<file path="src/rtl/popcount_accum_stage_pkg.sv">
// Shared definitions for the popcount accumulator stage: default widths and FSM encoding.
package popcount_accum_stage_pkg;

  localparam int unsigned WORD_W_DEF = 32;
  localparam int unsigned CNT_W_DEF  = 6;
  localparam int unsigned ACC_W_DEF  = 38;
  localparam int unsigned WCNT_W_DEF = 16;

  typedef enum logic [1:0] {
    ST_IDLE  = 2'd0,
    ST_ACCUM = 2'd1,
    ST_DRAIN = 2'd2,
    ST_DONE  = 2'd3
  } state_e;

endpackage

</file>
<file path="src/rtl/popcount_accum_stage_popcount32.sv">
// Combinational population count of one input word.
module popcount32
  import popcount_accum_stage_pkg::*;
#(
  parameter int unsigned WORD_W = WORD_W_DEF,
  parameter int unsigned CNT_W  = CNT_W_DEF
) (
  input  logic [WORD_W-1:0] data,
  output logic [CNT_W-1:0]  count_c
);

  always_comb begin
    count_c = '0;
    for (int unsigned i = 0; i < WORD_W; i++) begin
      count_c = count_c + CNT_W'(data[i]);
    end
  end

endmodule

</file>
<file path="src/rtl/popcount_accum_stage.sv">
// Streaming popcount accumulator: counts set bits of each accepted word into a saturating total
// and presents total, word count and overflow on a held result handshake at end of frame.
module popcount_accum_stage
  import popcount_accum_stage_pkg::*;
#(
  parameter int unsigned WORD_W = WORD_W_DEF,
  parameter int unsigned CNT_W  = CNT_W_DEF,
  parameter int unsigned ACC_W  = ACC_W_DEF,
  parameter int unsigned WCNT_W = WCNT_W_DEF
) (
  input  logic              clk,
  input  logic              rst_n,
  input  logic              start,
  input  logic              in_valid,
  output logic              in_ready,
  input  logic [WORD_W-1:0] in_data,
  input  logic              in_last,
  output logic              out_valid,
  input  logic              out_ready,
  output logic [ACC_W-1:0]  out_total,
  output logic [WCNT_W-1:0] out_words,
  output logic              out_overflow
);

  localparam int unsigned SUM_W = ACC_W + 1;

  state_e            state_q;
  state_e            state_d;
  logic              accept_c;
  logic              clear_c;
  logic [CNT_W-1:0]  pc_c;
  logic [CNT_W-1:0]  pc_q;
  logic              pc_v_q;
  logic [SUM_W-1:0]  sum_c;

  assign accept_c = in_valid & in_ready;
  assign clear_c  = (state_q == ST_IDLE) & start;

  popcount32 #(
    .WORD_W (WORD_W),
    .CNT_W  (CNT_W)
  ) u_popcount (
    .data    (in_data),
    .count_c (pc_c)
  );

  // Next-state logic; DRAIN waits for the last popcount to land in the accumulator.
  always_comb begin
    state_d = state_q;
    case (state_q)
      ST_IDLE:  if (start)                 state_d = ST_ACCUM;
      ST_ACCUM: if (accept_c && in_last)   state_d = ST_DRAIN;
      ST_DRAIN: if (!pc_v_q)               state_d = ST_DONE;
      ST_DONE:  if (out_ready)             state_d = ST_IDLE;
      default:                             state_d = ST_IDLE;
    endcase
  end

  // Handshake flags are registered copies of the upcoming state.
  always_ff @(posedge clk or negedge rst_n) begin
    if (!rst_n) begin
      state_q   <= ST_IDLE;
      in_ready  <= 1'b0;
      out_valid <= 1'b0;
    end else begin
      state_q   <= state_d;
      in_ready  <= (state_d == ST_ACCUM);
      out_valid <= (state_d == ST_DONE);
    end
  end

  always_ff @(posedge clk or negedge rst_n) begin
    if (!rst_n) begin
      pc_q   <= '0;
      pc_v_q <= 1'b0;
    end else begin
      pc_v_q <= accept_c;
      if (accept_c) pc_q <= pc_c;
    end
  end

  assign sum_c = {1'b0, out_total} + SUM_W'(pc_q);

  // Saturating accumulate; overflow stays set until the next frame opens.
  always_ff @(posedge clk or negedge rst_n) begin
    if (!rst_n) begin
      out_total    <= '0;
      out_overflow <= 1'b0;
    end else if (clear_c) begin
      out_total    <= '0;
      out_overflow <= 1'b0;
    end else if (pc_v_q) begin
      if (sum_c[ACC_W]) begin
        out_total    <= '1;
        out_overflow <= 1'b1;
      end else begin
        out_total <= sum_c[ACC_W-1:0];
      end
    end
  end

  always_ff @(posedge clk or negedge rst_n) begin
    if (!rst_n) begin
      out_words <= '0;
    end else if (clear_c) begin
      out_words <= '0;
    end else if (accept_c && (out_words != '1)) begin
      out_words <= out_words + WCNT_W'(1);
    end
  end

endmodule

</file>
<file path="config.mk">
export PLATFORM = asap7
export DESIGN_NAME = popcount_accum_stage
export DESIGN_NICKNAME = d
export VERILOG_FILES = /design/src/rtl/popcount_accum_stage_pkg.sv /design/src/rtl/popcount_accum_stage_popcount32.sv /design/src/rtl/popcount_accum_stage.sv
export SDC_FILE = /design/constraint.sdc
export NUM_CORES = 1
export LEC_CHECK = 0
export BUFFER_PORTS_ARGS = -buffer_cell BUFx2_ASAP7_75t_R
export CAP_MARGIN = 10
export CORE_ASPECT_RATIO = 0.6
export CORE_MARGIN = 1
export CORE_UTILIZATION = 50
export CORNER = TC
export DETAILED_ROUTE_END_ITERATION = 16
export PLACE_DENSITY_LB_ADDON = 0.08
export SETUP_SLACK_MARGIN = 2.0
export SLEW_MARGIN = 5
export SYNTH_ARGS = -nofsm -noshare
export SYNTH_HDL_FRONTEND = slang
export SYNTH_SLANG_ARGS = --single-unit
</file>
<file path="constraint.sdc">
# times in ps, capacitances in fF
create_clock -name clk -period 710 [get_ports clk]
set_input_delay 0 -clock clk [delete_from_list [all_inputs] [get_ports clk]]
set_output_delay 0 -clock clk [all_outputs]
set_load 5 [all_outputs]
</file>
### Word-level counts from Yosys, hierarchy flattened

Index checks and enable logic that the tools add are counted.

| operators by class | value |
|---|---|
| muxes and demuxes | 13 |
| reduce and logical (&&, ||, !) cells | 7 |
| bitwise logic cells | 2 |
| equal/unequal tests | 6 |
| add/sub/neg operators | 33 |

Operators with widths:

| operator | number |
|---|---|
| adder 6 x 1 -> 6 bit | 30 |
| two-way mux 38 bit | 3 |
| adder 38 x 6 -> 39 bit | 1 |
| two-way mux 16 bit | 2 |
| adder 16 x 1 -> 16 bit (second input constant) | 1 |
| != test 16 bit (second input constant) | 1 |
| two-way mux 2 bit | 4 |
| case mux 2 bit (4 select lines) | 1 |
| == test 2 bit (second input constant) | 3 |
| nonzero test 2 bit | 3 |
| == test 2 x 1 -> 1 bit (second input constant) | 2 |
| two-way mux 1 bit | 3 |
| adder 1 x 1 -> 2 bit | 1 |
| bitwise AND 1 bit | 2 |
| logical AND 1 bit | 2 |
| zero test 2 bit | 1 |
| AND reduction 2 bit | 1 |

| word-level totals | value |
|---|---|
| flip-flop bits (word level) | 66 |
| bits of input ports | 38 |
| output and inout bits | 57 |

### Longest topological paths before layout

Gate-level depths: netlist of the first run.

| logic depth | value |
|---|---|
| depth in word-level cells | 31 |
| depth in mapped cells | 19 |
| depth with buffers taken out | 19 |

### Cells and area by module

A second synthesis of the first run with hierarchy kept.

| second synthesis, totals | value |
|---|---|
| cell total of the unflattened synthesis | 504 |
| area total of the unflattened synthesis | 68.613 um^2 |

Modules (own cells, without submodules):

| module | area an instance (um^2) | times used | cells each |
|---|---|---|---|
| popcount_accum_stage | 58.787 | 1 | 415 |
| popcount32 | 9.827 | 1 | 89 |

### Worst setup path before layout of the first run

No wires, ideal clock.

| timing | value |
|---|---|
| path type | input-to-reg |
| start | in in_data[1] |
| end | reg pc_q[3] |
| slack | 73.9 ps |
| buffers on the path | 0 |
| data arrival time | 617.2 ps |
| required time | 691.1 ps |
| cell stages on the path | 19 |
| cell sequence | XNOR2x2 FAx1 INVx1 FAx1 INVx1 FAx1 INVx1 FAx1 INVx1 FAx1 INVx1 FAx1 INVx1 FAx1 FAx1 FAx1 XNOR2x2 XNOR2x2 OA21x2 |

| between the ends | value |
|---|---|
| cells in the longest elaborated chain, start to end | 31 |

RTL lines:

| item | line | source |
|---|---|---|
| start, declared | popcount_accum_stage.sv:16 | `input logic [WORD_W-1:0] in_data,` |
| adder 1 x 1 -> 2 bit | popcount_accum_stage_popcount32.sv:15 | `count_c = count_c + CNT_W'(data[i]);` |
| adder 6 x 1 -> 6 bit (30 in series) | popcount_accum_stage_popcount32.sv:15 |  |
| end signal, assigned | popcount_accum_stage.sv:78 | `if (accept_c) pc_q <= pc_c;` |
| end, declared | popcount_accum_stage.sv:32 | `logic [CNT_W-1:0] pc_q;` |

No other way between the ends.
A chain may end at the register's enable or synchronous reset.

### Worst setup path after layout of the first run

Same ends and word-level chain as after synthesis.

==> report_table.html, run 1 <==
<table>
<tr><th>Metric</th><th>Value</th></tr>
<tr><th colspan="2">Critical path</th></tr>
<tr><td>Cells along the critical path</td><td>BUFx2 &gt; XNOR2x2 &gt; FAx1 &gt; INVx1 &gt; FAx1 &gt; INVx1 &gt; FAx1 &gt; INVx1 &gt; FAx1 &gt; INVx1 &gt; FAx1 &gt; INVx1 &gt; FAx1 &gt; INVx1 &gt; FAx1 &gt; FAx1 &gt; FAx1 &gt; XNOR2x2 &gt; XNOR2x2 &gt; OA21x2</td></tr>
<tr><td>Most used cell along the critical path</td><td>FAx1_ASAP7_75t_R</td></tr>
<tr><td>Worst flop-to-flop path startpoint</td><td>out_total[0]$_DFFE_PN0P_</td></tr>
<tr><td>Source of the critical timing path</td><td>in_data[1]</td></tr>
<tr><td>Cell type group with the largest total delay on the critical path</td><td>adder cells</td></tr>
<tr><td>Slowest Stage Delay on Critical Path</td><td>60 ps</td></tr>
<tr><td>Number of buffers and inverters on the critical path</td><td>7</td></tr>
<tr><td>WS Path Type</td><td>in2reg</td></tr>
<tr><td>Maximum net fanout on the critical path</td><td>2</td></tr>
<tr><td>Type of destination of the critical path</td><td>flop</td></tr>
<tr><td>Worst Path Arrival</td><td>680 ps</td></tr>
<tr><td>Startpoint types</td><td>primary input</td></tr>
<tr><td>Critical path required time</td><td>753 ps</td></tr>
<tr><td>Critical path's slowest cell</td><td>FAx1_ASAP7_75t_R</td></tr>
<tr><th colspan="2">Final layout</th></tr>
<tr><td>Antenna diode count</td><td>0</td></tr>
<tr><td>Final cell utilization of the core</td><td>0.630</td></tr>
<tr><td>Commonest cells after routing, fill and taps aside</td><td>INVx1_ASAP7_75t_R, BUFx2_ASAP7_75t_R, DFFASRHQNx1_ASAP7_75t_R, TIEHIx1_ASAP7_75t_R, AO21x1_ASAP7_75t_R</td></tr>
<tr><td>Most frequent standard cell in the layout excluding fill and tap cells</td><td>INVx1_ASAP7_75t_R</td></tr>
<tr><td>Post-route design area</td><td>75.8 sq um</td></tr>
<tr><td>Final #Nets</td><td>702</td></tr>
<tr><td>Area growth, synth to finish</td><td>21.5%</td></tr>
<tr><td>Filler Cell Count</td><td>689</td></tr>
<tr><td>Fraction of layout cells with a size suffix above 1</td><td>0.317</td></tr>
<tr><th colspan="2">STA</th></tr>
<tr><td>Final critical delay including setup and external delays</td><td>636 ps</td></tr>
<tr><td>Max Clock Freq</td><td>1.57 GHz</td></tr>
<tr><td>Accumulated negative setup slack</td><td>0 ps</td></tr>
<tr><td>Max-slew violation count</td><td>0</td></tr>
<tr><td>RSZ-0062 raised after global routing</td><td>no</td></tr>
<tr><td>Total setup violations reported at the end of the flow</td><td>0</td></tr>
<tr><td>Minimum hold slack</td><td>-9.31 ps</td></tr>
<tr><td>Worst clock skew</td><td>4.90 ps</td></tr>
<tr><td>Worst max-slew margin expressed relative to the limit</td><td>0.182</td></tr>
<tr><td>Smallest setup slack after layout</td><td>73.8 ps</td></tr>
<tr><td>Final cycle utilization of the critical path</td><td>0.896</td></tr>
<tr><td>Final hold violations</td><td>3</td></tr>
<tr><td>Slew of the pin with the lowest slew margin</td><td>262 ps</td></tr>
<tr><th colspan="2">Synth</th></tr>
<tr><td>Sequential cell area fraction in the yosys report</td><td>0.401</td></tr>
<tr><td>Synthesized netlist cell count</td><td>466</td></tr>
<tr><td>Count of cell types in the netlist</td><td>31</td></tr>
<tr><td>Number of warnings issued by yosys</td><td>1</td></tr>
<tr><td>Post-synthesis register bit count</td><td>66</td></tr>
<tr><td>Proportion of synthesized flip-flops having asynchronous set or reset</td><td>1.00</td></tr>
<tr><td>Synthesized area per cell</td><td>0.134 sq um</td></tr>
<tr><td>Synthesized cell area</td><td>62.4 sq um</td></tr>
<tr><td>Most instantiated flip-flop cell in the synthesis netlist</td><td>DFFASRHQNx1_ASAP7_75t_R</td></tr>
<tr><th colspan="2">Clocking</th></tr>
<tr><td>Buffers from clock root to sink, at most</td><td>2</td></tr>
<tr><td>Number of clock buffers inserted by TritonCTS</td><td>9</td></tr>
<tr><td>Skew-Pair Late Insertion Delay</td><td>63 ps</td></tr>
<tr><td>Clock tree sinks</td><td>66</td></tr>
<tr><td>Cts repair resizes</td><td>0</td></tr>
<tr><td>Clock-pin slew reported for the worst setup and hold paths after clock tree synthesis</td><td>23 ps</td></tr>
<tr><td>Buffer cell driving the clock tree root</td><td>BUFx4_ASAP7_75t_R</td></tr>
<tr><td># H-tree levels</td><td>3</td></tr>
<tr><td>Clock tree from TritonCTS</td><td>built</td></tr>
<tr><th colspan="2">Route</th></tr>
<tr><td>Remaining routing DRC violations</td><td>0</td></tr>
<tr><td>Mean number of vias per cell</td><td>6.66</td></tr>
<tr><td>WL per Instance</td><td>1.76 um</td></tr>
<tr><td>Length of the first detailed-routing pass in iterations</td><td>4</td></tr>
<tr><td>Total length of routed wires</td><td>1240 um</td></tr>
<tr><td>Total via count in the routed design</td><td>4678</td></tr>
<tr><td>ANT nets after route</td><td>0</td></tr>
<tr><td>Initial DRC Count</td><td>108</td></tr>
<tr><th colspan="2">GRT</th></tr>
<tr><td>Maximum number of pins on one net before global-route repair</td><td>67</td></tr>
<tr><td>Tot GR Track Use</td><td>0.0919</td></tr>
<tr><td>M4 Resource Use GR</td><td>0.0399</td></tr>
<tr><td>M2 Use GR</td><td>0.219</td></tr>
<tr><td>Most congested layer reported by global routing</td><td>M2</td></tr>
<tr><td>Wire length of the first global-routing pass</td><td>2090 um</td></tr>
<tr><td>Final global-route overflow total</td><td>0</td></tr>
<tr><td>Via count of the first global-routing pass</td><td>4552</td></tr>
<tr><td>M3 Resource Use GR</td><td>0.169</td></tr>
<tr><th colspan="2">Job</th></tr>
<tr><td>MaxCap Viol Count</td><td>0</td></tr>
<tr><th colspan="2">Floorplanning</th></tr>
<tr><td>Die width</td><td>16.4 um</td></tr>
<tr><td>I/O pins</td><td>95</td></tr>
<tr><td>Die area</td><td>175 sq um</td></tr>
<tr><td>Overall die height</td><td>10.7 um</td></tr>
<tr><td>Core outline area</td><td>120 sq um</td></tr>
<tr><td>Initial core utilization</td><td>0.519</td></tr>
<tr><td>Number of rows in the core area</td><td>31</td></tr>
<tr><th colspan="2">Outcome</th></tr>
<tr><td>Violated checks</td><td>negative hold slack</td></tr>
<tr><td>Outcome</td><td>finished with violations</td></tr>
<tr><th colspan="2">Placement</th></tr>
<tr><td>Weighted congestion reported at the end of routability-driven placement</td><td>0.584</td></tr>
<tr><td>Post-placement cell area</td><td>72.9 sq um</td></tr>
<tr><td>Pre-CTS worst setup slack</td><td>12.1 ps</td></tr>
<tr><td>DP Wirelength</td><td>943 um</td></tr>
<tr><td>IO buf count</td><td>94</td></tr>
<tr><th colspan="2">Pwr</th></tr>
<tr><td>Reported leakage power</td><td>55.8 nW</td></tr>
<tr><td>PwrDens</td><td>6530 mW/mm^2</td></tr>
<tr><td>Worst VDD drop</td><td>2.97 mV</td></tr>
<tr><th colspan="2">Worst hold path</th></tr>
<tr><td>Type of the worst min-delay path</td><td>in2async</td></tr>
</table>
## state kept, by name, summed over array words and instances (netlist names)
register and count:
in_ready 1, pc_q 6, out_overflow 1, state_q 2
out_words 16, out_total 38, out_valid 1, pc_v_q 1
## worst register-to-register path, stage by stage (launching register included)
cell,delay [ps]
DFFASRHQNx1_ASAP7_75t_R,70
OR2x2_ASAP7_75t_R,34
MAJx2_ASAP7_75t_R,29
MAJx2_ASAP7_75t_R,28
INVx1_ASAP7_75t_R,12
FAx1_ASAP7_75t_R,18
INVx1_ASAP7_75t_R,17
FAx1_ASAP7_75t_R,19
INVx1_ASAP7_75t_R,18
FAx1_ASAP7_75t_R,30
OR5x1_ASAP7_75t_R,69
OR4x2_ASAP7_75t_R,73
NOR2x1_ASAP7_75t_R,44
AND3x1_ASAP7_75t_R,75
BUFx6f_ASAP7_75t_R,42
AO221x1_ASAP7_75t_R,27
## cell usage after synthesis (2+ instances only)
master	number	area (sq um)
INVx1_ASAP7_75t_R	128	5.60
DFFASRHQNx1_ASAP7_75t_R	66	25.0
AO21x1_ASAP7_75t_R	32	2.80
FAx1_ASAP7_75t_R	29	5.92
OR3x1_ASAP7_75t_R	27	2.36
OAI21x1_ASAP7_75t_R	22	2.57
XNOR2x2_ASAP7_75t_R	21	3.37
OR4x1_ASAP7_75t_R	19	1.94
OA211x2_ASAP7_75t_R	15	1.75
BUFx2_ASAP7_75t_R	13	0.948
OR2x2_ASAP7_75t_R	13	1.14
AND3x1_ASAP7_75t_R	10	0.875
NOR2x1_ASAP7_75t_R	10	0.875
OA21x2_ASAP7_75t_R	9	0.919
NAND2x1_ASAP7_75t_R	8	0.700
OR5x1_ASAP7_75t_R	8	0.933
AND2x2_ASAP7_75t_R	7	0.612
AO221x1_ASAP7_75t_R	4	0.583
AO33x2_ASAP7_75t_R	4	0.583
MAJx2_ASAP7_75t_R	4	0.525
AOI21x1_ASAP7_75t_R	3	0.350
AO31x2_ASAP7_75t_R	2	0.467
BUFx3_ASAP7_75t_R	2	0.175
XNOR2x1_ASAP7_75t_R	2	0.350
XOR2x2_ASAP7_75t_R	2	0.321
## final cells by class
type                       instances  area (sq um)  area share
clock buffer                      14          1.78      0.0235
timing repair buffer             109          8.05       0.106
inverter                         128          5.60      0.0739
tie                               66          2.89      0.0381
multi-input combinational        255          30.5       0.402
clock inverter                     2         0.175     0.00231
sequential                        66          25.0       0.330
tap                               62          1.81      0.0239
## where the power goes
group          total [W]  switching (W)  internal (W)
sequential      0.000111      0.0000156     0.0000956
clock          0.0000879      0.0000403     0.0000477
combinational   0.000296       0.000162      0.000133
## layer usage
layer	wire, um	vias up
M7	0	-
M6	0	0
M5	49	0
M4	145	64
M3	566	324
M2	475	2581
M1	-	1709
## final timing paths
check	endpoint	slack (ps)	depth (start not counted)
setup / recovery	pc_q[3]$_DFFE_PN0P_	74	20
hold / removal	out_total[14]$_DFFE_PN0P_	-9	4
setup reg to reg	out_total[4]$_DFFE_PN0P_	87	15
hold reg to reg	pc_q[5]$_DFFE_PN0P_	57	1
max in group asynchronous	out_valid$_DFF_PN0_	638	4
min in group clk	in_ready$_DFF_PN0_	3	5
## what timing repair did
item                                   4_1_cts  5_1_grt
setup buffers                                0        0
hold buffers                                11        1
endpoints found under the hold margin       76        1
## stage by stage
stage,power (W),cells
finish,0.000495,702
global route,0.000517,702
CTS,0.000497,701
detailed placement,0.000405,674
global placement,0.000399,674
floorplan,0.000371,531
## kinds of logic (layout without fill, tap and decap cells)
kind of cell,after synthesis,count (layout),share of synthesized area
xor+xnor,25,25,0.0647
other cells,1,66,0.000701
compound gates,93,93,0.165
buf+inv,144,253,0.110
simple gates,104,104,0.155
flops,66,66,0.401
fa+ha+maj,33,33,0.103
No activity file was read; power rests on OpenSTA's default activity.
==> inputs of run 2 (changes only) <==
--- a/config.mk
+++ b/config.mk
@@ -8,8 +8,7 @@
 export BUFFER_PORTS_ARGS = -buffer_cell BUFx2_ASAP7_75t_R
 export CAP_MARGIN = 10
 export CORE_ASPECT_RATIO = 0.6
-export CORE_MARGIN = 1
-export CORE_UTILIZATION = 50
+export CORE_UTILIZATION = 57
 export CORNER = TC
 export DETAILED_ROUTE_END_ITERATION = 16
 export PLACE_DENSITY_LB_ADDON = 0.08
==> run 2 against run 1 <==
The run still ends with negative hold slack unresolved. Largest power group unchanged. Core utilization is 8.8 points higher. Power fell by 0.59%. Final area fell by 0.23%. Cell count is 0.57% lower. Largest cell class unchanged. Sequential share of layout area increased by 0.076 points. Die area decreased by 10%. Critical path type unchanged. Worst setup slack better by 9.8 ps.
==> report_table.html, run 2 (synthesis gave the netlist of run 1 again) <==
<table>
<tr><th>Metric</th><th>Value</th></tr>
<tr><th colspan="2">Outcome</th></tr>
<tr><td>Outcome</td><td>finished with violations</td></tr>
<tr><td>Violated checks</td><td>negative hold slack</td></tr>
<tr><th colspan="2">Route</th></tr>
<tr><td>Routed length on M3</td><td>540 um (-4.6%)</td></tr>
<tr><td>ANT nets after route</td><td>0 (unchanged)</td></tr>
<tr><td>Initial DRC Count</td><td>104 (-3.7%)</td></tr>
<tr><td>Total length of routed wires</td><td>1200 um (-2.8%)</td></tr>
<tr><td>Length of the first detailed-routing pass in iterations</td><td>4 (unchanged)</td></tr>
<tr><td>WL M4</td><td>144 um (-0.69%)</td></tr>
<tr><td>Length of routed wiring on M2</td><td>449 um (-5.5%)</td></tr>
<tr><td>Total via count in the routed design</td><td>4713 (+0.75%)</td></tr>
<tr><td>Mean number of vias per cell</td><td>6.75 (+1.3%)</td></tr>
<tr><td>Remaining routing DRC violations</td><td>0 (unchanged)</td></tr>
<tr><td>WL per Instance</td><td>1.72 um (-2.2%)</td></tr>
<tr><th colspan="2">Clocking</th></tr>
<tr><td># H-tree levels</td><td>3 (unchanged)</td></tr>
<tr><td>Clock-pin slew reported for the worst setup and hold paths after clock tree synthesis</td><td>22 ps (about the same)</td></tr>
<tr><td>Hold buffer count at CTS</td><td>12 (+1)</td></tr>
<tr><td>Clock tree sinks</td><td>66 (unchanged)</td></tr>
<tr><td>Buffers from clock root to sink, at most</td><td>2 (unchanged)</td></tr>
<tr><td>Number of clock buffers inserted by TritonCTS</td><td>9 (unchanged)</td></tr>
<tr><td>Post-CTS setup repair buffer count</td><td>0 (unchanged)</td></tr>
<tr><td>Cts repair resizes</td><td>0 (unchanged)</td></tr>
<tr><td>Buffer cell driving the clock tree root</td><td>BUFx4_ASAP7_75t_R</td></tr>
<tr><td>Skew-Pair Late Insertion Delay</td><td>63 ps (about the same)</td></tr>
<tr><td>Clock tree from TritonCTS</td><td>built</td></tr>
<tr><th colspan="2">Critical path</th></tr>
<tr><td>Startpoint types</td><td>primary input</td></tr>
<tr><td>Setup slack of the most critical reg-to-reg path</td><td>88 ps (about the same)</td></tr>
<tr><td>WS Path Type</td><td>in2reg</td></tr>
<tr><td>Critical path's slowest cell</td><td>FAx1_ASAP7_75t_R</td></tr>
<tr><td>Worst Path Arrival</td><td>670 ps (-10 ps)</td></tr>
<tr><td>Slowest Stage Delay on Critical Path</td><td>59 ps (about the same)</td></tr>
<tr><td>Cells along the critical path</td><td>BUFx2 &gt; XNOR2x2 &gt; FAx1 &gt; INVx1 &gt; FAx1 &gt; INVx1 &gt; FAx1 &gt; INVx1 &gt; FAx1 &gt; INVx1 &gt; FAx1 &gt; INVx1 &gt; FAx1 &gt; INVx1 &gt; FAx1 &gt; FAx1 &gt; FAx1 &gt; XNOR2x2 &gt; XNOR2x2 &gt; OA21x2</td></tr>
<tr><td>Maximum net fanout on the critical path</td><td>2 (unchanged)</td></tr>
<tr><td>Most used cell along the critical path</td><td>FAx1_ASAP7_75t_R</td></tr>
<tr><td>Type of destination of the critical path</td><td>flop</td></tr>
<tr><td>Critical path required time</td><td>753 ps (about the same)</td></tr>
<tr><th colspan="2">Job</th></tr>
<tr><td>MaxCap Viol Count</td><td>0 (unchanged)</td></tr>
<tr><th colspan="2">Final layout</th></tr>
<tr><td>Max reg flops</td><td>38 (unchanged)</td></tr>
<tr><td>Area growth, synth to finish</td><td>21.2%</td></tr>
<tr><td>Final #Nets</td><td>702 (unchanged)</td></tr>
<tr><td>Largest regs</td><td>out_total (38), out_words (16), pc_q (6)</td></tr>
<tr><td>Reg with most FFs</td><td>out_total</td></tr>
<tr><td>Antenna diode count</td><td>0 (unchanged)</td></tr>
<tr><td>Fraction of layout cells with a size suffix above 1</td><td>0.317 (unchanged)</td></tr>
<tr><td>Filler Cell Count</td><td>604 (-12%)</td></tr>
<tr><td>Final cell utilization of the core</td><td>0.718 (+0.0878)</td></tr>
<tr><td>Commonest cells after routing, fill and taps aside</td><td>INVx1_ASAP7_75t_R, BUFx2_ASAP7_75t_R, DFFASRHQNx1_ASAP7_75t_R, TIEHIx1_ASAP7_75t_R, AO21x1_ASAP7_75t_R</td></tr>
<tr><td>Most frequent standard cell in the layout excluding fill and tap cells</td><td>INVx1_ASAP7_75t_R</td></tr>
<tr><td>Post-route design area</td><td>75.6 sq um (-0.23%)</td></tr>
<tr><th colspan="2">Worst hold path</th></tr>
<tr><td>Type of the worst min-delay path</td><td>in2async</td></tr>
<tr><th colspan="2">Floorplanning</th></tr>
<tr><td>I/O pins</td><td>95 (unchanged)</td></tr>
<tr><td>Die width</td><td>15.5 um (-5.6%)</td></tr>
<tr><td>Die area</td><td>157 sq um (-10%)</td></tr>
<tr><td>Initial core utilization</td><td>0.593 (+0.0737)</td></tr>
<tr><td>Number of rows in the core area</td><td>29 (-6.5%)</td></tr>
<tr><td>Overall die height</td><td>10.1 um (-5.1%)</td></tr>
<tr><td>Core outline area</td><td>105 sq um (-12%)</td></tr>
<tr><th colspan="2">Placement</th></tr>
<tr><td>IO buf count</td><td>94 (unchanged)</td></tr>
<tr><td>DP Wirelength</td><td>924 um (-2.0%)</td></tr>
<tr><td>Weighted congestion reported at the end of routability-driven placement</td><td>0.597 (+2.4%)</td></tr>
<tr><td>Post-placement cell area</td><td>72.8 sq um (-0.16%)</td></tr>
<tr><th colspan="2">GRT</th></tr>
<tr><td>Via count of the first global-routing pass</td><td>4427 (-2.7%)</td></tr>
<tr><td>Maximum number of pins on one net before global-route repair</td><td>67 (unchanged)</td></tr>
<tr><td>Wire length of the first global-routing pass</td><td>2010 um (-3.9%)</td></tr>
<tr><td>Tot GR Track Use</td><td>0.0981 (+0.00617)</td></tr>
<tr><td>Final global-route overflow total</td><td>0 (unchanged)</td></tr>
<tr><th colspan="2">Pwr</th></tr>
<tr><td>Switching portion of total power</td><td>0.440 (-0.00148)</td></tr>
<tr><td>Reported leakage power</td><td>55.7 nW (-0.20%)</td></tr>
<tr><td>Flop pwr share</td><td>0.226 (about the same)</td></tr>
<tr><td>Portion of total power attributed to the clock network</td><td>0.174 (-0.004)</td></tr>
<tr><td>Internal power</td><td>0.000275 W (-0.33%)</td></tr>
<tr><td>Worst VDD drop</td><td>3.85 mV (+30%)</td></tr>
<tr><td>Net Sw Power</td><td>0.000216 W (-0.92%)</td></tr>
<tr><td>PwrDens</td><td>6500 mW/mm^2 (-0.36%)</td></tr>
<tr><td>Combinational power share</td><td>0.600 (+0.002)</td></tr>
<tr><th colspan="2">STA</th></tr>
<tr><td>Minimum hold slack</td><td>-11.3 ps (-1.99 ps)</td></tr>
<tr><td>RSZ-0062 raised after global routing</td><td>no</td></tr>
<tr><td>Accumulated negative setup slack</td><td>0 ps (unchanged)</td></tr>
<tr><td>Final critical delay including setup and external delays</td><td>626 ps (-9.77 ps)</td></tr>
<tr><td>Max-slew violation count</td><td>0 (unchanged)</td></tr>
<tr><td>Final cycle utilization of the critical path</td><td>0.882 (-0.0138)</td></tr>
<tr><td>Worst max-slew margin expressed relative to the limit</td><td>0.275 (+0.0931)</td></tr>
<tr><td>Slew of the pin with the lowest slew margin</td><td>232 ps (-29.8 ps)</td></tr>
<tr><td>Total setup violations reported at the end of the flow</td><td>0 (unchanged)</td></tr>
<tr><td>Final hold violations</td><td>11 (+8)</td></tr>
<tr><td>Max Clock Freq</td><td>1.60 GHz (+1.6%)</td></tr>
<tr><td>Worst clock skew</td><td>4.09 ps (-0.805 ps)</td></tr>
</table>
## run 2: changes by cell type in the layout (fill, tap and decap cells not counted), sizes merged
cell / delta
INV: +1
BUF: -1
## run 2: worst max-delay path, delay by kind of cell
kind | cells | cell delay (ps)
AOI/OAI and AO/OA | 1 | 20
buffers and inverters | 7 | 129
xor gates and xnor gates | 3 | 111
adders and majority gates | 9 | 408
## run 2: cell type report
type,count,area [sq um],area share
clock buffers,13,1.68,0.0222
well taps,58,1.69,0.0224
clock inverters,3,0.219,0.00289
tie cells,66,2.89,0.0382
multi-input cells,255,30.5,0.403
inverters,128,5.60,0.0741
flip-flops and latches,66,25.0,0.331
repair buffers,109,8.05,0.106
## run 2: power groups by stage
stage | combinational, W | clock, W | sequential, W
detailed placement | 0.000289 | 0 | 0.000113
finish | 0.000295 | 0.0000854 | 0.000111
floorplan | 0.000263 | 0 | 0.000108
global route | 0.000311 | 0.0000892 | 0.000112
CTS | 0.000296 | 0.0000857 | 0.000111
global placement | 0.000285 | 0 | 0.000113
## run 2: through the flow
| stage | std cells | total power (W) | setup WS (ps) |
|---|---|---|---|
| after detailed placement | 670 | 0.000403 | 21.6 |
| after floorplan | 531 | 0.000371 | 73.9 |
| after CTS | 698 | 0.000493 | 81.6 |
| after global placement | 670 | 0.000398 | 37.6 |
| after global routing | 698 | 0.000513 | 41.1 |
| final | 698 | 0.000492 | 83.5 |
## run 2: path summary, 6_finish.rpt
path                                startpoint                   endpoint  depth (start not counted)
max in group asynchronous                rst_n   out_words[7]$_DFFE_PN0P_                          3
setup / recovery                    in_data[1]        pc_q[3]$_DFFE_PN0P_                         20
hold / removal                           rst_n  out_total[15]$_DFFE_PN0P_                          3
min in group clk                    in_data[5]        pc_q[0]$_DFFE_PN0P_                          5
setup reg to reg           pc_q[0]$_DFFE_PN0P_   out_total[1]$_DFFE_PN0P_                         15
hold reg to reg            pc_q[5]$_DFFE_PN0P_        pc_q[5]$_DFFE_PN0P_                          1
## run 2: layer usage
| metal | up-vias | global-route usage |
|---|---|---|
| M2 | 2575 | 0.230 |
| M5 | 2 | 0.0361 |
| M4 | 74 | 0.0396 |
| M1 | 1708 | - |
| M6 | 0 | 0 |
| M3 | 354 | 0.180 |
| M7 | - | 0 |
==> inputs of run 3 (changes only) <==
--- a/config.mk
+++ b/config.mk
@@ -11,7 +11,7 @@
 export CORE_UTILIZATION = 57
 export CORNER = TC
 export DETAILED_ROUTE_END_ITERATION = 16
-export PLACE_DENSITY_LB_ADDON = 0.08
+export PLACE_DENSITY = 0.81
 export SETUP_SLACK_MARGIN = 2.0
 export SLEW_MARGIN = 5
 export SYNTH_ARGS = -nofsm -noshare
==> run 3 against run 2 <==
The run still ends with negative hold slack unresolved. Sequential power about the same. Register-to-register slack worse by 8 ps. Die area unchanged. Non-clock buffer count down 1. Worst hold slack better by 2.5 ps. First-iteration DRC count up 52%. Global-route usage up 0.096 points. Power up 1.6%. Final area unchanged. Routed wire length up 2.4%.
==> report_table.html, run 3 (synthesis gave the netlist of run 1 again) <==
<table>
<tr><th>Metric</th><th>Value</th></tr>
<tr><th colspan="2">Floorplanning</th></tr>
<tr><td>Die area</td><td>157 sq um (unchanged)</td></tr>
<tr><td>Core outline area</td><td>105 sq um (unchanged)</td></tr>
<tr><td>Die width</td><td>15.5 um (unchanged)</td></tr>
<tr><td>Initial core utilization</td><td>0.593 (unchanged)</td></tr>
<tr><td>I/O pins</td><td>95 (unchanged)</td></tr>
<tr><td>Number of rows in the core area</td><td>29 (unchanged)</td></tr>
<tr><td>Overall die height</td><td>10.1 um (unchanged)</td></tr>
<tr><th colspan="2">Critical path</th></tr>
<tr><td>Type of destination of the critical path</td><td>flop</td></tr>
<tr><td>Worst reg2reg path endpoint</td><td>out_total[5]$_DFFE_PN0P_</td></tr>
<tr><td>WS Path Type</td><td>in2reg</td></tr>
<tr><td>Worst Path Arrival</td><td>682 ps (+12 ps)</td></tr>
<tr><td>Worst flop-to-flop path startpoint</td><td>pc_q[0]$_DFFE_PN0P_</td></tr>
<tr><td>Depth of the most critical reg-to-reg path</td><td>15 (unchanged)</td></tr>
<tr><td>Source of the critical timing path</td><td>in_data[1]</td></tr>
<tr><td>Setup slack of the most critical reg-to-reg path</td><td>79 ps (-8 ps)</td></tr>
<tr><td>Startpoint types</td><td>primary input</td></tr>
<tr><td>Maximum net fanout on the critical path</td><td>2 (unchanged)</td></tr>
<tr><td>Critical path required time</td><td>754 ps (about the same)</td></tr>
<tr><th colspan="2">GRT</th></tr>
<tr><td>M2 Use GR</td><td>0.228 (-0.00154)</td></tr>
<tr><td>Final global-route overflow total</td><td>0 (unchanged)</td></tr>
<tr><td>M3 Resource Use GR</td><td>0.193 (+0.0137)</td></tr>
<tr><td>Wire length of the first global-routing pass</td><td>2030 um (+1.0%)</td></tr>
<tr><td>Tot GR Track Use</td><td>0.0990 (+0.000965)</td></tr>
<tr><td>M4 Resource Use GR</td><td>0.0418 (+0.00224)</td></tr>
<tr><td>Most congested layer reported by global routing</td><td>M2</td></tr>
<tr><td>Maximum number of pins on one net before global-route repair</td><td>67 (unchanged)</td></tr>
<tr><td>Via count of the first global-routing pass</td><td>4442 (+0.34%)</td></tr>
<tr><th colspan="2">Final layout</th></tr>
<tr><td>Reg with most FFs</td><td>out_total</td></tr>
<tr><td>Post-route design area</td><td>75.6 sq um (unchanged)</td></tr>
<tr><td>Max reg flops</td><td>38 (unchanged)</td></tr>
<tr><td>Most frequent standard cell in the layout excluding fill and tap cells</td><td>INVx1_ASAP7_75t_R</td></tr>
<tr><td>Antenna diode count</td><td>0 (unchanged)</td></tr>
<tr><td>Number of non-filler instances in the completed layout</td><td>696 (-0.29%)</td></tr>
<tr><td>Final #Nets</td><td>701 (-0.14%)</td></tr>
<tr><td>Largest regs</td><td>out_total (38), out_words (16), pc_q (6)</td></tr>
<tr><td>Area growth, synth to finish</td><td>21.2% (unchanged)</td></tr>
<tr><td>Fraction of layout cells with a size suffix above 1</td><td>0.315 (-0.00214)</td></tr>
<tr><td>Commonest cells after routing, fill and taps aside</td><td>INVx1_ASAP7_75t_R, BUFx2_ASAP7_75t_R, DFFASRHQNx1_ASAP7_75t_R, TIEHIx1_ASAP7_75t_R, AO21x1_ASAP7_75t_R</td></tr>
<tr><th colspan="2">Placement</th></tr>
<tr><td>Pre-CTS worst setup slack</td><td>6.53 ps (-15.0 ps)</td></tr>
<tr><td>Placed insts</td><td>670 (unchanged)</td></tr>
<tr><td>Weighted congestion reported at the end of routability-driven placement</td><td>0.575 (-3.8%)</td></tr>
<tr><td>Post-placement cell area</td><td>72.8 sq um (about the same)</td></tr>
<tr><td>DP Wirelength</td><td>950 um (+2.8%)</td></tr>
<tr><td>IO buf count</td><td>94 (unchanged)</td></tr>
<tr><th colspan="2">Clocking</th></tr>
<tr><td>Buffers from clock root to sink, at most</td><td>2 (unchanged)</td></tr>
<tr><td>Buffer cell driving the clock tree root</td><td>BUFx4_ASAP7_75t_R</td></tr>
<tr><td>Clock tree from TritonCTS</td><td>built</td></tr>
<tr><td>Post-CTS setup repair buffer count</td><td>0 (unchanged)</td></tr>
<tr><td># H-tree levels</td><td>3 (unchanged)</td></tr>
<tr><td>Clock tree sinks</td><td>66 (unchanged)</td></tr>
<tr><td>Skew-Pair Late Insertion Delay</td><td>62 ps (about the same)</td></tr>
<tr><td>Number of clock buffers inserted by TritonCTS</td><td>9 (unchanged)</td></tr>
<tr><td>Clock-pin slew reported for the worst setup and hold paths after clock tree synthesis</td><td>21 ps (about the same)</td></tr>
<tr><th colspan="2">Route</th></tr>
<tr><td>Length of the first detailed-routing pass in iterations</td><td>4 (unchanged)</td></tr>
<tr><td>Initial DRC Count</td><td>158 (+52%)</td></tr>
<tr><td>ANT nets after route</td><td>0 (unchanged)</td></tr>
<tr><td>Mean number of vias per cell</td><td>6.74 (-0.20%)</td></tr>
<tr><td>Remaining routing DRC violations</td><td>0 (unchanged)</td></tr>
<tr><td>Total via count in the routed design</td><td>4690 (-0.49%)</td></tr>
<tr><td>WL per Instance</td><td>1.77 um (+2.7%)</td></tr>
<tr><td>Total length of routed wires</td><td>1230 um (+2.4%)</td></tr>
<tr><th colspan="2">Outcome</th></tr>
<tr><td>Outcome</td><td>finished with violations</td></tr>
<tr><td>Violated checks</td><td>negative hold slack</td></tr>
<tr><th colspan="2">Pwr</th></tr>
<tr><td>PwrDens</td><td>6610 mW/mm^2 (+1.6%)</td></tr>
<tr><td>Reported leakage power</td><td>55.6 nW (about the same)</td></tr>
<tr><td>Worst VDD drop</td><td>3.33 mV (-14%)</td></tr>
<tr><th colspan="2">STA</th></tr>
<tr><td>Worst clock skew</td><td>4.23 ps (+0.143 ps)</td></tr>
<tr><td>Slew of the pin with the lowest slew margin</td><td>228 ps (-3.39 ps)</td></tr>
<tr><td>RSZ-0062 raised after global routing</td><td>no</td></tr>
<tr><td>Worst max-slew margin expressed relative to the limit</td><td>0.286 (+0.0106)</td></tr>
<tr><td>Total setup violations reported at the end of the flow</td><td>0 (unchanged)</td></tr>
<tr><td>Max Clock Freq</td><td>1.57 GHz (-1.9%)</td></tr>
<tr><td>Max-slew violation count</td><td>0 (unchanged)</td></tr>
<tr><td>Smallest setup slack after layout</td><td>71.6 ps (-11.9 ps)</td></tr>
<tr><td>Final cycle utilization of the critical path</td><td>0.899 (+0.0168)</td></tr>
<tr><td>Final critical delay including setup and external delays</td><td>638 ps (+11.9 ps)</td></tr>
<tr><td>Final hold violations</td><td>11 (unchanged)</td></tr>
<tr><td>Accumulated negative setup slack</td><td>0 ps (unchanged)</td></tr>
<tr><td>Minimum hold slack</td><td>-8.80 ps (+2.50 ps)</td></tr>
<tr><th colspan="2">Worst hold path</th></tr>
<tr><td>Type of the worst min-delay path</td><td>in2async</td></tr>
<tr><th colspan="2">Job</th></tr>
<tr><td>MaxCap Viol Count</td><td>0 (unchanged)</td></tr>
</table>
[run 3: cell types whose count changed in the layout (fill, tap and decap cells not counted), sizes merged]
cell,delta
BUF,+1
INV,-3
[run 3: how the worst max path moves through the flow]
stage | to | slack, ps | cells past startpoint
2_1_floorplan | pc_q[3]$_DFFE_PN0P_ | 74 | 19
3_3_place_gp | pc_q[3]$_DFFE_PN0P_ | 35 | 20
3_5_place_dp | pc_q[3]$_DFFE_PN0P_ | 7 | 20
4_1_cts | pc_q[3]$_DFFE_PN0P_ | 67 | 20
5_1_grt | pc_q[3]$_DFFE_PN0P_ | 39 | 20
6_report | pc_q[3]$_DFFE_PN0P_ | 72 | 20
[run 3: routing by layer]
layer,share of wire,wire length (um)
M2,0.36,445
M3,0.47,581
M4,0.13,160
M5,0.035,43
M6,0,0
M7,0,0
[run 3: what timing repair did]
item                      in CTS  in global routing
hold buffers                  11                  0
hold endpoints to repair      76                  0
resized for setup              0                  0
[run 3: area by class of cell]
cell class / instances / area (sq um)
Fill cell: 567 / 29.7
Inverter: 128 / 5.60
Clock buffer: 15 / 2.03
Tie cell: 66 / 2.89
Sequential cell: 66 / 25.0
Multi-Input combinational cell: 255 / 30.5
Tap cell: 58 / 1.69
Timing Repair Buffer: 108 / 7.92
[run 3: worst max-delay path: stages]
cell and delay [ps]:
BUFx2_ASAP7_75t_R 16, XNOR2x2_ASAP7_75t_R 36, FAx1_ASAP7_75t_R 42, INVx1_ASAP7_75t_R 19, FAx1_ASAP7_75t_R 41, INVx1_ASAP7_75t_R 20, FAx1_ASAP7_75t_R 60, INVx1_ASAP7_75t_R 20
FAx1_ASAP7_75t_R 51, INVx1_ASAP7_75t_R 21, FAx1_ASAP7_75t_R 56, INVx1_ASAP7_75t_R 18, FAx1_ASAP7_75t_R 51, INVx1_ASAP7_75t_R 19, FAx1_ASAP7_75t_R 32, FAx1_ASAP7_75t_R 41
FAx1_ASAP7_75t_R 42, XNOR2x2_ASAP7_75t_R 46, XNOR2x2_ASAP7_75t_R 28, OA21x2_ASAP7_75t_R 20
[run 3: metrics by stage]
| stage | total power [W] | util |
|---|---|---|
| 2_1_floorplan | 0.000371 | - |
| 3_3_place_gp | 0.000398 | 0.691 |
| 3_5_place_dp | 0.000405 | 0.691 |
| 4_1_cts | 0.000500 | 0.718 |
| 5_1_grt | 0.000519 | 0.718 |
| 6_report | 0.000499 | 0.718 |
[run 3: power by group]
group / internal (W) / leakage (nW) / switching (W) / total [W]
combinational: 0.000133 / 43.2 / 0.000164 / 0.000297
clock: 0.0000531 / 2.64 / 0.0000377 / 0.0000908
sequential: 0.0000956 / 9.74 / 0.0000160 / 0.000112
